File: src/rtl/debounce_bank.sv
// Multi-channel switch debouncer: per-channel synchroniser, stability counter,
// registered rise/fall strobes and long-press detection. Channels are independent.
module debounce_bank #(
   parameter int CHANNELS       = 4,
   parameter int DEBOUNCE_LIMIT = 20,
   parameter int SYNC_STAGES    = 2,
   parameter int HOLD_LIMIT     = 1000
) (
   input  logic                i_clock,
   input  logic                i_reset,
   input  logic [CHANNELS-1:0] i_switch,
   output logic [CHANNELS-1:0] o_filtered,
   output logic [CHANNELS-1:0] o_rise,
   output logic [CHANNELS-1:0] o_fall,
   output logic [CHANNELS-1:0] o_held,
   output logic [CHANNELS-1:0] o_long,
   output logic                o_any_event
);

   localparam int DW = $clog2(DEBOUNCE_LIMIT + 1);
   localparam int HW = $clog2(HOLD_LIMIT + 1);

   localparam logic [DW-1:0] DEB_LAST  = DW'(DEBOUNCE_LIMIT - 1);
   localparam logic [HW-1:0] HOLD_LAST = HW'(HOLD_LIMIT - 1);
   localparam logic [HW-1:0] HOLD_MAX  = HW'(HOLD_LIMIT);

   genvar gi;
   generate
      for (gi = 0; gi < CHANNELS; gi++) begin : g_chan
         logic [SYNC_STAGES-1:0] sync_reg;
         logic                   s;
         logic [DW-1:0]          deb_cnt_reg, deb_cnt_next;
         logic                   filt_reg, filt_next;
         logic                   rise_reg, rise_next;
         logic                   fall_reg, fall_next;
         logic [HW-1:0]          hold_cnt_reg, hold_cnt_next;
         logic                   held_reg, held_next;
         logic                   long_reg, long_next;

         if (SYNC_STAGES == 1) begin : g_sync_single
            always_ff @(posedge i_clock) begin
               if (i_reset) begin
                  sync_reg <= '0;
               end else begin
                  sync_reg <= i_switch[gi];
               end
            end
         end else begin : g_sync_chain
            always_ff @(posedge i_clock) begin
               if (i_reset) begin
                  sync_reg <= '0;
               end else begin
                  sync_reg <= {sync_reg[SYNC_STAGES-2:0], i_switch[gi]};
               end
            end
         end

         assign s = sync_reg[SYNC_STAGES-1];

         always_comb begin
            deb_cnt_next  = deb_cnt_reg;
            filt_next     = filt_reg;
            rise_next     = 1'b0;
            fall_next     = 1'b0;
            hold_cnt_next = hold_cnt_reg;
            held_next     = held_reg;
            long_next     = 1'b0;

            // Any cycle agreeing with the accepted level restarts the stability count.
            if (s == filt_reg) begin
               deb_cnt_next = '0;
            end else if (deb_cnt_reg == DEB_LAST) begin
               deb_cnt_next = '0;
               filt_next    = s;
               rise_next    = s;
               fall_next    = ~s;
            end else begin
               deb_cnt_next = deb_cnt_reg + DW'(1);
            end

            // A falling edge wins over a coincident hold-limit crossing: no long press.
            if (!filt_reg || fall_next) begin
               hold_cnt_next = '0;
            end else if (hold_cnt_reg != HOLD_MAX) begin
               hold_cnt_next = hold_cnt_reg + HW'(1);
               if (hold_cnt_reg == HOLD_LAST) begin
                  long_next = 1'b1;
                  held_next = 1'b1;
               end
            end

            if (fall_next) begin
               held_next = 1'b0;
            end
         end

         always_ff @(posedge i_clock) begin
            if (i_reset) begin
               deb_cnt_reg  <= '0;
               filt_reg     <= 1'b0;
               rise_reg     <= 1'b0;
               fall_reg     <= 1'b0;
               hold_cnt_reg <= '0;
               held_reg     <= 1'b0;
               long_reg     <= 1'b0;
            end else begin
               deb_cnt_reg  <= deb_cnt_next;
               filt_reg     <= filt_next;
               rise_reg     <= rise_next;
               fall_reg     <= fall_next;
               hold_cnt_reg <= hold_cnt_next;
               held_reg     <= held_next;
               long_reg     <= long_next;
            end
         end

         assign o_filtered[gi] = filt_reg;
         assign o_rise[gi]     = rise_reg;
         assign o_fall[gi]     = fall_reg;
         assign o_held[gi]     = held_reg;
         assign o_long[gi]     = long_reg;
      end
   endgenerate

   assign o_any_event = |(o_rise | o_fall);

endmodule

File: config.mk
export PLATFORM = ihp-sg13g2
export DESIGN_NAME = debounce_bank
export DESIGN_NICKNAME = d
export VERILOG_FILES = /design/src/rtl/debounce_bank.sv
export SDC_FILE = /design/constraint.sdc
export NUM_CORES = 1
export LEC_CHECK = 0
export BUFFER_PORTS_ARGS = -buffer_cell sg13g2_buf_2
export CAP_MARGIN = 25
export CORE_MARGIN = 20
export CORE_UTILIZATION = 45
export DETAILED_ROUTE_END_ITERATION = 12
export HOLD_SLACK_MARGIN = 0.1
export SLEW_MARGIN = 20
export SYNTH_ARGS = -nofsm -noshare
export SYNTH_HDL_FRONTEND = slang
export SYNTH_SLANG_ARGS = --single-unit
File: constraint.sdc
create_clock -name i_clock -period 1 [get_ports i_clock]
set_input_delay 0.15 -clock i_clock [delete_from_list [all_inputs] [get_ports i_clock]]
set_output_delay 0.15 -clock i_clock [all_outputs]
set_load 0.05 [all_outputs]
==> results of run 1 <==
-- Yosys cell counts --
master    instances  area share (%)
dfrbpq_1         88              58
nor2_1           56             5.5
xor2_1           33             6.5
nand2_1          28             2.7
nand2b_1         24             2.9
buf_1            23             2.3
nor2b_1          21             2.6
nand3_1          18             2.2
a21oi_1          17             2.1
xnor2_1          16             3.1
nor3_1           14             1.7
nand4_1          10             1.5
and2_1            8            0.98
o21ai_1           8            0.98
inv_1             7            0.51
nor4_1            7             1.0
and3_1            5            0.86
and4_1            5            0.98
nor4_2            4             1.2
buf_2             3            0.37
buf_8             3            0.96
a221oi_1          1            0.20
buf_4             1            0.20
nand3b_1          1            0.17
or4_1             1            0.20
tiehi             1           0.098
-- power groups by stage --
| stage | sequential, mW | combinational, mW | clock, mW |
|---|---|---|---|
| global placement | 4.84 | 0.0832 | 0 |
| finish | 4.79 | 0.100 | 2.12 |
| detailed placement | 4.84 | 0.0840 | 0 |
| CTS | 4.78 | 0.0962 | 2.18 |
| global route | 4.78 | 0.115 | 2.29 |
| floorplan | 4.83 | 0.0629 | 0 |
-- critical path, delay by kind of cell, from the launching register on --
family                 cells  cell delay [ns]
and+or+nand+nor            2             0.25
buffers and inverters      1             0.11
DFF                        1             0.19
-- worst max path at each step --
stage                                                       from                                     end  slack [ns]  cells past startpoint
final                              g_chan[2].fall_reg$_SDFF_PP0_                             o_any_event       -0.03                      3
after global routing               g_chan[3].fall_reg$_SDFF_PP0_                             o_any_event       -0.09                      3
after CTS                          g_chan[1].fall_reg$_SDFF_PP0_                             o_any_event       -0.06                      3
after detailed placement  g_chan[2].hold_cnt_reg[1]$_SDFFE_PP0P_  g_chan[2].hold_cnt_reg[9]$_SDFFE_PP0P_        0.04                      4
after global placement    g_chan[0].hold_cnt_reg[0]$_SDFFE_PP0P_  g_chan[0].hold_cnt_reg[8]$_SDFFE_PP0P_        0.09                      4
after floorplan           g_chan[0].hold_cnt_reg[7]$_SDFFE_PP0P_         g_chan[0].held_reg$_SDFFE_PP0P_        0.13                      4
-- through the flow --
| stage | instance area [µm²] | setup slack [ns] |
|---|---|---|
| after CTS | 8790 | -0.0597 |
| after detailed placement | 8200 | 0.0428 |
| after global placement | 8200 | 0.0856 |
| after floorplan | 8040 | 0.129 |
| final | 8880 | -0.0293 |
| after global routing | 8880 | -0.0907 |
-- area by class of cell --
| cell class | instances | area share [%] |
|---|---|---|
| Clock buffer | 17 | 4.41 |
| Tie cell | 88 | 7.19 |
| Multi-Input combinational cell | 277 | 31.9 |
| Sequential cell | 88 | 48.8 |
| Clock inverter | 8 | 0.490 |
| Inverter | 7 | 0.429 |
| Timing Repair Buffer | 65 | 6.82 |
-- cells by family (layout without fill, tap and decap cells) --
family	Yosys count	after routing	synth area share, %
AOI/OAI and AO/OA	26	26	3.26
xor gates and xnor gates	49	49	9.61
buffers and inverters	37	97	4.29
DFF	88	88	58.2
other	1	88	0.0980
and+or+nand+nor	202	202	24.5
-- what timing repair did --
item                                    4_1_cts  5_1_grt
hold endpoints to repair                      8        0
hold buffers                                  5        0
endpoints found under the setup margin        1       13
pin swaps                                     3        6
setup buffers                                 2        5
gates cloned                                  0        0
resized for setup                            10       14
-- routing by layer --
layer	global-route usage (%)	share of wire (%)	vias up	routed length, µm
Metal5	0	0	-	0
Metal4	0	0.62	0	61
Metal3	7.51	41	14	4070
Metal2	12.7	58	1114	5700
Metal1	-	-	1588	-
==> out/metrics.cfg, run 1 <==
[outcome]
status=complete, but fails checks
violations=fanout limit, setup timing

[sta]
fin_hold_ws_ns=0.257
rsz0062_at_grt=true
post-route-period-util_pct=103
hold_violations=0
fmax_mhz=972
setup_viol=1
worstMarginPinSlew_ns=0.215
min_period_ns=1.03
drv_slew=0
drv_fanout=1
slew_headroom_pct=91.4
fin_ws_ns=-0.0293
skew_ns=0.00499
fin_setup_tns_ns=-0.0293

[clock_network]
path_clk_slew_ns=0.03
htree_levels=4
tritoncts=built
worstSkewPairLatency_ns=0.34
cts_made_buffers=17
clockRootBuffer=buf_4
clock_sinks=88
clock_path_buffers=2

[critical_path]
rrSetupSlack_ns=0.05
r2r_cells=4
worst_ep_required_time_ns=0.85
crit_slowest_cell=dfrbpq_2
crit_chain=nor4_2, nand2_2, buf_8
timing.rr.start=g_chan[0].hold_cnt_reg[8]$_SDFFE_PP0P_
crit_fanout=2
end_kind=primary output
r2r_end=g_chan[0].held_reg$_SDFFE_PP0P_
critPathKind=reg -> out
start_kind=register
cp_slowest_stage_delay_ns=0.19
worstPathArrival_ns=0.88

[global_route]
antenna_found_initial=0
grt_max_degree=17
grt_pass1_wl_um=15900
grt.overflow.total=0
grt_pass1_vias=2778
grt_util_all_layers_pct=4.90

[place]
gp_congestion=0.482
dp_cells=513
dp_hpwl_um=7390
portBuffers=26

[finish]
diodes=0
mostFrequentLayoutCells=88 x tiehi, 76 x dfrbpq_1, 56 x nor2_1, 33 x xor2_1, 33 x buf_1
largest_reg_flops=40
drive_above_1_share_pct=12.4
final_common_cell=tiehi
area_growth_pct=20.0
multi_input_area_mm2=0.00283
finalNonFillerCells=550
fillers=869
fin_util_pct=55.8
nets=550
seqCellArea_mm2=0.00433

[power]
powerDensity_mw_per_mm2=788
switching_power_mw=0.956
power_frac_clock_pct=30.2
p_comb_share_pct=1.4
switching_share_pct=13.7
p_total_mw=7.00
p_leak_nw=478
power.share.sequential_pct=68.3
intPower_mw=6.05
ir_worst_vdd_mv=8.14

[route]
ant_nets=0
drc=0
wl_per_cell_um=17.9
vias=2716
dr.pass1.iters=4
drt_iter0_markers=123
viasPerCell=4.94
wl_um=9830

[floorplanning]
die_h_um=168
dieArea_mm2=0.0283
core-area_mm2=0.0159
fp-row-count=33
ioPinCount=27
initial_core_util_pct=46.5
die_width_um=168
nWellTaps=0

[logic_synthesis]
synthCells=403
synth_seq_cells=88
synth_warnings=1
ys_seq_area_share_pct=58.2
syn_area_mm2=0.00740
ys_types=26
syn-mean-instance-area_um2=18.4

[min_path]
hp-class=reg -> reg
hold_depth=1
whs_endpoint=g_chan[2].sync_reg[1]$_SDFF_PP0_
min_from=g_chan[2].sync_reg[0]$_SDFF_PP0_

[flow_run]
maxCapViolations=0

Power figures use the tool's default switching activity.
==> inputs of run 2 (changes only) <==
- clock period: 1 -> 1.3 ns (I/O delays scaled with it)
==> out/metrics.cfg, run 2 (same netlist as run 1, synthesis figures left out) <==
[outcome]
status=complete, but fails checks
violations=fanout limit

[floorplanning]
ioPinCount=27  ; unchanged
fp-row-count=33  ; unchanged
nWellTaps=0  ; unchanged
dieArea_mm2=0.0283  ; unchanged
die_h_um=168  ; unchanged
die_width_um=168  ; unchanged
initial_core_util_pct=46.5  ; unchanged
core-area_mm2=0.0159  ; unchanged

[route]
metal2Wirelength_um=5250  ; -7.9%
ant_nets=0  ; unchanged
dr.pass1.iters=4  ; unchanged
viasPerCell=5.05  ; +2.2%
dr_wl_metal3_um=4200  ; +3.1%
wl_um=9520  ; -3.2%
drc=0  ; unchanged
wl_per_cell_um=18.2  ; +1.6%
drt_iter0_markers=57  ; -54%
vias=2645  ; -2.6%
wl_metal4_um=70  ; +15%

[finish]
drive_above_1_share_pct=9.16  ; -3.2 points
nets=524  ; -4.7%
fillers=887  ; +2.1%
area_growth_pct=15.6
finalInstanceArea_mm2=0.00856  ; -3.6%
fin_util_pct=53.7  ; -2.0 points
largest_reg_flops=40  ; unchanged
diodes=0  ; unchanged
mostFrequentLayoutCells=88 x dfrbpq_1, 88 x tiehi, 56 x nor2_1, 33 x xor2_1, 28 x nand2_1

[critical_path]
worst_ep_required_time_ns=1.11  ; +0.26 ns
critPathKind=reg -> out
rrSetupSlack_ns=0.20  ; +0.15 ns
start_kind=register
worstPathArrival_ns=1.00  ; +0.12 ns
end_kind=primary output
crit_fanout=2  ; unchanged

[global_route]
antenna_found_initial=0  ; unchanged
grt_pass1_wl_um=16100  ; +1.3%
grt.overflow.total=0  ; unchanged
grt_util_all_layers_pct=4.93  ; +0.031 points
grt_pass1_vias=2782  ; +0.14%
grt_max_degree=17  ; unchanged

[power]
power_frac_clock_pct=30.1  ; about the same
powerDensity_mw_per_mm2=627  ; -20%
ir_worst_vdd_mv=6.73  ; -17%
switching_power_mw=0.725  ; -24%
p_comb_share_pct=1.3  ; about the same
switching_share_pct=13.5  ; -0.16 points
p_leak_nw=493  ; +3.1%
power.share.sequential_pct=68.5  ; +0.2 points
intPower_mw=4.65  ; -23%

[sta]
slew_headroom_pct=90.0  ; -1.4 points
drv_slew=0  ; unchanged
rsz0062_at_grt=false
skew_ns=0.00357  ; -0.00141 ns
fin_hold_ws_ns=0.137  ; -0.120 ns
hold_violations=0  ; unchanged
fin_setup_tns_ns=0  ; +0.0293 ns
post-route-period-util_pct=91.7
fmax_mhz=839
drv_fanout=1  ; unchanged
setup_viol=0  ; -1
worstMarginPinSlew_ns=0.250  ; +0.0348 ns
min_period_ns=1.19

[clock_network]
tritoncts=built
clock_sinks=88  ; unchanged
cts_setup_buffers=0  ; -2
clock_path_buffers=2  ; unchanged
worstSkewPairLatency_ns=0.33  ; about the same
path_clk_slew_ns=0.03  ; about the same
htree_levels=4  ; unchanged
clockRootBuffer=buf_4
post_cts_resized=0  ; -10
cts_made_buffers=17  ; unchanged
hold_buffers=4  ; -1

[place]
gp_congestion=0.482  ; +0.12%
dp_hpwl_um=7050  ; -4.7%
portBuffers=26  ; unchanged
postPlaceCellArea_mm2=0.00806  ; -1.8%

[min_path]
hp-class=in -> reg

[flow_run]
maxCapViolations=0  ; unchanged

## run 2: changes by cell type in the layout (fill, tap and decap cells not counted), sizes merged
cell	change
buf	-25
dlygate4sd3	-1
## run 2: final cells by class
class | instances | area [µm²] | share of cell area [%]
Inverter | 7 | 38.1 | 0.445
Sequential cell | 88 | 4310 | 50.4
Clock inverter | 8 | 43.5 | 0.509
Tie cell | 88 | 639 | 7.46
Timing Repair Buffer | 39 | 368 | 4.30
Multi-Input combinational cell | 277 | 2770 | 32.3
Clock buffer | 17 | 392 | 4.58
## run 2: routing by layer
metal / global-route usage, % / up-vias / part of all wire (%)
Metal1: - / 1543 / -
Metal2: 12.6 / 1089 / 55
Metal3: 7.70 / 13 / 44
Metal4: 0 / 0 / 0.74
Metal5: 0 / - / 0
## run 2: path summary, 6_finish.rpt
check | start | to | cells after the start
setup / recovery | g_chan[2].rise_reg$_SDFF_PP0_ | o_any_event | 3
hold / removal | i_reset | g_chan[1].fall_reg$_SDFF_PP0_ | 3
setup reg to reg | g_chan[2].deb_cnt_reg[0]$_SDFF_PP0_ | g_chan[2].hold_cnt_reg[1]$_SDFFE_PP0P_ | 5
hold reg to reg | g_chan[2].sync_reg[0]$_SDFF_PP0_ | g_chan[2].sync_reg[1]$_SDFF_PP0_ | 1
## run 2: per-stage QoR
step | std cells | setup WS [ns] | power, mW
detailed placement | 495 | 0.202 | 3.78
global route | 524 | 0.0319 | 5.54
CTS | 524 | 0.0988 | 5.43
global placement | 495 | 0.210 | 3.78
floorplan | 490 | 0.429 | 3.77
finish | 524 | 0.108 | 5.37
## run 2: power by group through the flow
stage / clock (mW) / sequential (mW) / combinational, mW
finish: 1.62 / 3.68 / 0.0706
global route: 1.78 / 3.68 / 0.0817
detailed placement: 0 / 3.72 / 0.0606
global placement: 0 / 3.72 / 0.0604
CTS: 1.68 / 3.68 / 0.0678
floorplan: 0 / 3.72 / 0.0484
## run 2: worst max-delay path, cell delays in order, from the launching register on
cell      delay [ns]
dfrbpq_1        0.20
nor4_1          0.18
nand2_1         0.12
buf_2           0.17
==> inputs of run 3 (changes only) <==
- PLACE_DENSITY: unset -> 0.63
==> out/metrics.cfg, run 3 (same netlist as run 1, synthesis figures left out) <==
[outcome]
status=complete, but fails checks
violations=fanout limit

[sta]
fin_setup_tns_ns=0  ; unchanged
min_period_ns=1.11  ; -0.0773 ns
slew_headroom_pct=90.6  ; +0.54 points
post-route-period-util_pct=85.8  ; -5.9 points
setup_viol=0  ; unchanged
fin_ws_ns=0.185  ; +0.0773 ns
drv_slew=0  ; unchanged
hold_violations=0  ; unchanged
skew_ns=0.00366  ; +0.0000884 ns
rsz0062_at_grt=false
drv_fanout=1  ; unchanged
fin_hold_ws_ns=0.257  ; +0.120 ns
worstMarginPinSlew_ns=0.236  ; -0.0136 ns
fmax_mhz=897  ; +6.9%

[global_route]
grt_util_all_layers_pct=4.77  ; -0.15 points
grt_max_degree=17  ; unchanged
grt_pass1_vias=2783  ; +0.036%
antenna_found_initial=0  ; unchanged
grt.overflow.total=0  ; unchanged
grt_pass1_wl_um=15600  ; -2.7%

[power]
switching_share_pct=13.3  ; -0.17 points
ir_worst_vdd_mv=17.2  ; +160%
intPower_mw=4.65  ; about the same
p_leak_nw=491  ; -0.41%
powerDensity_mw_per_mm2=625  ; -0.35%
power.share.sequential_pct=68.7  ; +0.2 points
switching_power_mw=0.714  ; -1.5%
p_total_mw=5.36  ; -0.18%
p_comb_share_pct=1.3  ; about the same
power_frac_clock_pct=30.0  ; about the same

[route]
wl_per_cell_um=17.7  ; -2.3%
drc=0  ; unchanged
dr.pass1.iters=4  ; unchanged
wl_um=9320  ; -2.1%
metal2Wirelength_um=5280  ; +0.55%
vias=2652  ; +0.26%
wl_metal4_um=44  ; -37%
ant_nets=0  ; unchanged
dr_wl_metal3_um=3990  ; -4.9%
viasPerCell=5.05  ; about the same
drt_iter0_markers=84  ; +47%

[critical_path]
worstPathArrival_ns=0.92  ; -0.08 ns
cp_slowest_stage_delay_ns=0.21  ; about the same
timing.rr.start=g_chan[0].deb_cnt_reg[0]$_SDFF_PP0_
critPathTopFamily=simple AND/OR/NAND/NOR gates
r2r_cells=5  ; unchanged
crit_slowest_cell=dfrbpq_1
crit_buf_inv=1  ; unchanged
start_kind=register
r2r_end=g_chan[0].hold_cnt_reg[0]$_SDFFE_PP0P_
end_kind=primary output
critPathKind=reg -> out
crit_fanout=2  ; unchanged
worst_ep_required_time_ns=1.11  ; about the same
rrSetupSlack_ns=0.22  ; +0.02 ns
crit_chain=nor4_1, nand2_1, buf_2

[floorplanning]
ioPinCount=27  ; unchanged
dieArea_mm2=0.0283  ; unchanged
die_h_um=168  ; unchanged
initial_core_util_pct=46.5  ; unchanged
fp-row-count=33  ; unchanged
nWellTaps=0  ; unchanged
core-area_mm2=0.0159  ; unchanged
die_width_um=168  ; unchanged

[clock_network]
hold_buffers=5  ; +1
htree_levels=4  ; unchanged
clock_sinks=88  ; unchanged
post_cts_resized=0  ; unchanged
clockRootBuffer=buf_4
clock_path_buffers=2  ; unchanged
cts_made_buffers=17  ; unchanged
path_clk_slew_ns=0.03  ; about the same
cts_setup_buffers=0  ; unchanged
worstSkewPairLatency_ns=0.33  ; about the same
tritoncts=built

[finish]
area_growth_pct=15.8
drive_above_1_share_pct=8.95  ; -0.21 points
diodes=0  ; unchanged
finalInstanceArea_mm2=0.00857  ; +0.17%
mostFrequentLayoutCells=88 x dfrbpq_1, 88 x tiehi, 56 x nor2_1, 33 x xor2_1, 28 x nand2_1
largest_reg_flops=40  ; unchanged
nets=525  ; +0.19%

[place]
postPlaceCellArea_mm2=0.00806  ; about the same
gp_congestion=0.489  ; +1.5%
dp_slack_ns=0.217  ; +0.0152 ns
dp_hpwl_um=7110  ; +0.91%
portBuffers=26  ; unchanged

[flow_run]
maxCapViolations=0  ; unchanged

[min_path]
whs_endpoint=g_chan[2].sync_reg[1]$_SDFF_PP0_
hold_depth=1  ; -2
hp-class=reg -> reg
min_from=g_chan[2].sync_reg[0]$_SDFF_PP0_

-- run 3: cell count changes in the layout (fill, tap and decap cells not counted), sizes merged --
cell         before  now
dlygate4sd3       4    5
-- run 3: power groups by stage --
| stage | clock network, mW | logic [mW] | registers [mW] |
|---|---|---|---|
| 2_1_floorplan | 0 | 0.0484 | 3.72 |
| 3_3_place_gp | 0 | 0.0596 | 3.72 |
| 3_5_place_dp | 0 | 0.0599 | 3.72 |
| 4_1_cts | 1.67 | 0.0692 | 3.68 |
| 5_1_grt | 1.75 | 0.0833 | 3.68 |
| 6_report | 1.61 | 0.0718 | 3.68 |
-- run 3: stage by stage --
stage          cells  util (%)
3_5_place_dp     495      50.6
6_report         525      53.8
2_1_floorplan    490         -
3_3_place_gp     495      50.6
5_1_grt          525      53.8
4_1_cts          525      53.8
-- run 3: layout make-up --
cell class / count / area, µm²
clock inverter: 8 / 43.5
inverter: 7 / 38.1
sequential: 88 / 4310
multi-input combinational: 277 / 2770
timing repair buffer: 40 / 383
tie: 88 / 639
clock buffer: 17 / 392
fill: 897 / 7350
-- run 3: worst max path at each step --
stage	to	startpoint	cells after the start
finish	o_any_event	g_chan[2].rise_reg$_SDFF_PP0_	3
global route	o_any_event	g_chan[2].fall_reg$_SDFF_PP0_	3
CTS	o_any_event	g_chan[2].fall_reg$_SDFF_PP0_	3
detailed placement	g_chan[0].hold_cnt_reg[0]$_SDFFE_PP0P_	g_chan[0].deb_cnt_reg[0]$_SDFF_PP0_	5
global placement	g_chan[1].hold_cnt_reg[0]$_SDFFE_PP0P_	g_chan[1].deb_cnt_reg[0]$_SDFF_PP0_	5
floorplan	g_chan[0].held_reg$_SDFFE_PP0P_	g_chan[0].hold_cnt_reg[7]$_SDFFE_PP0P_	4
-- run 3: layer usage --
metal / GRT usage, % / share of wire, %
Metal5: 0 / 0
Metal3: 7.59 / 43
Metal4: 0 / 0.47
Metal2: 12.0 / 57
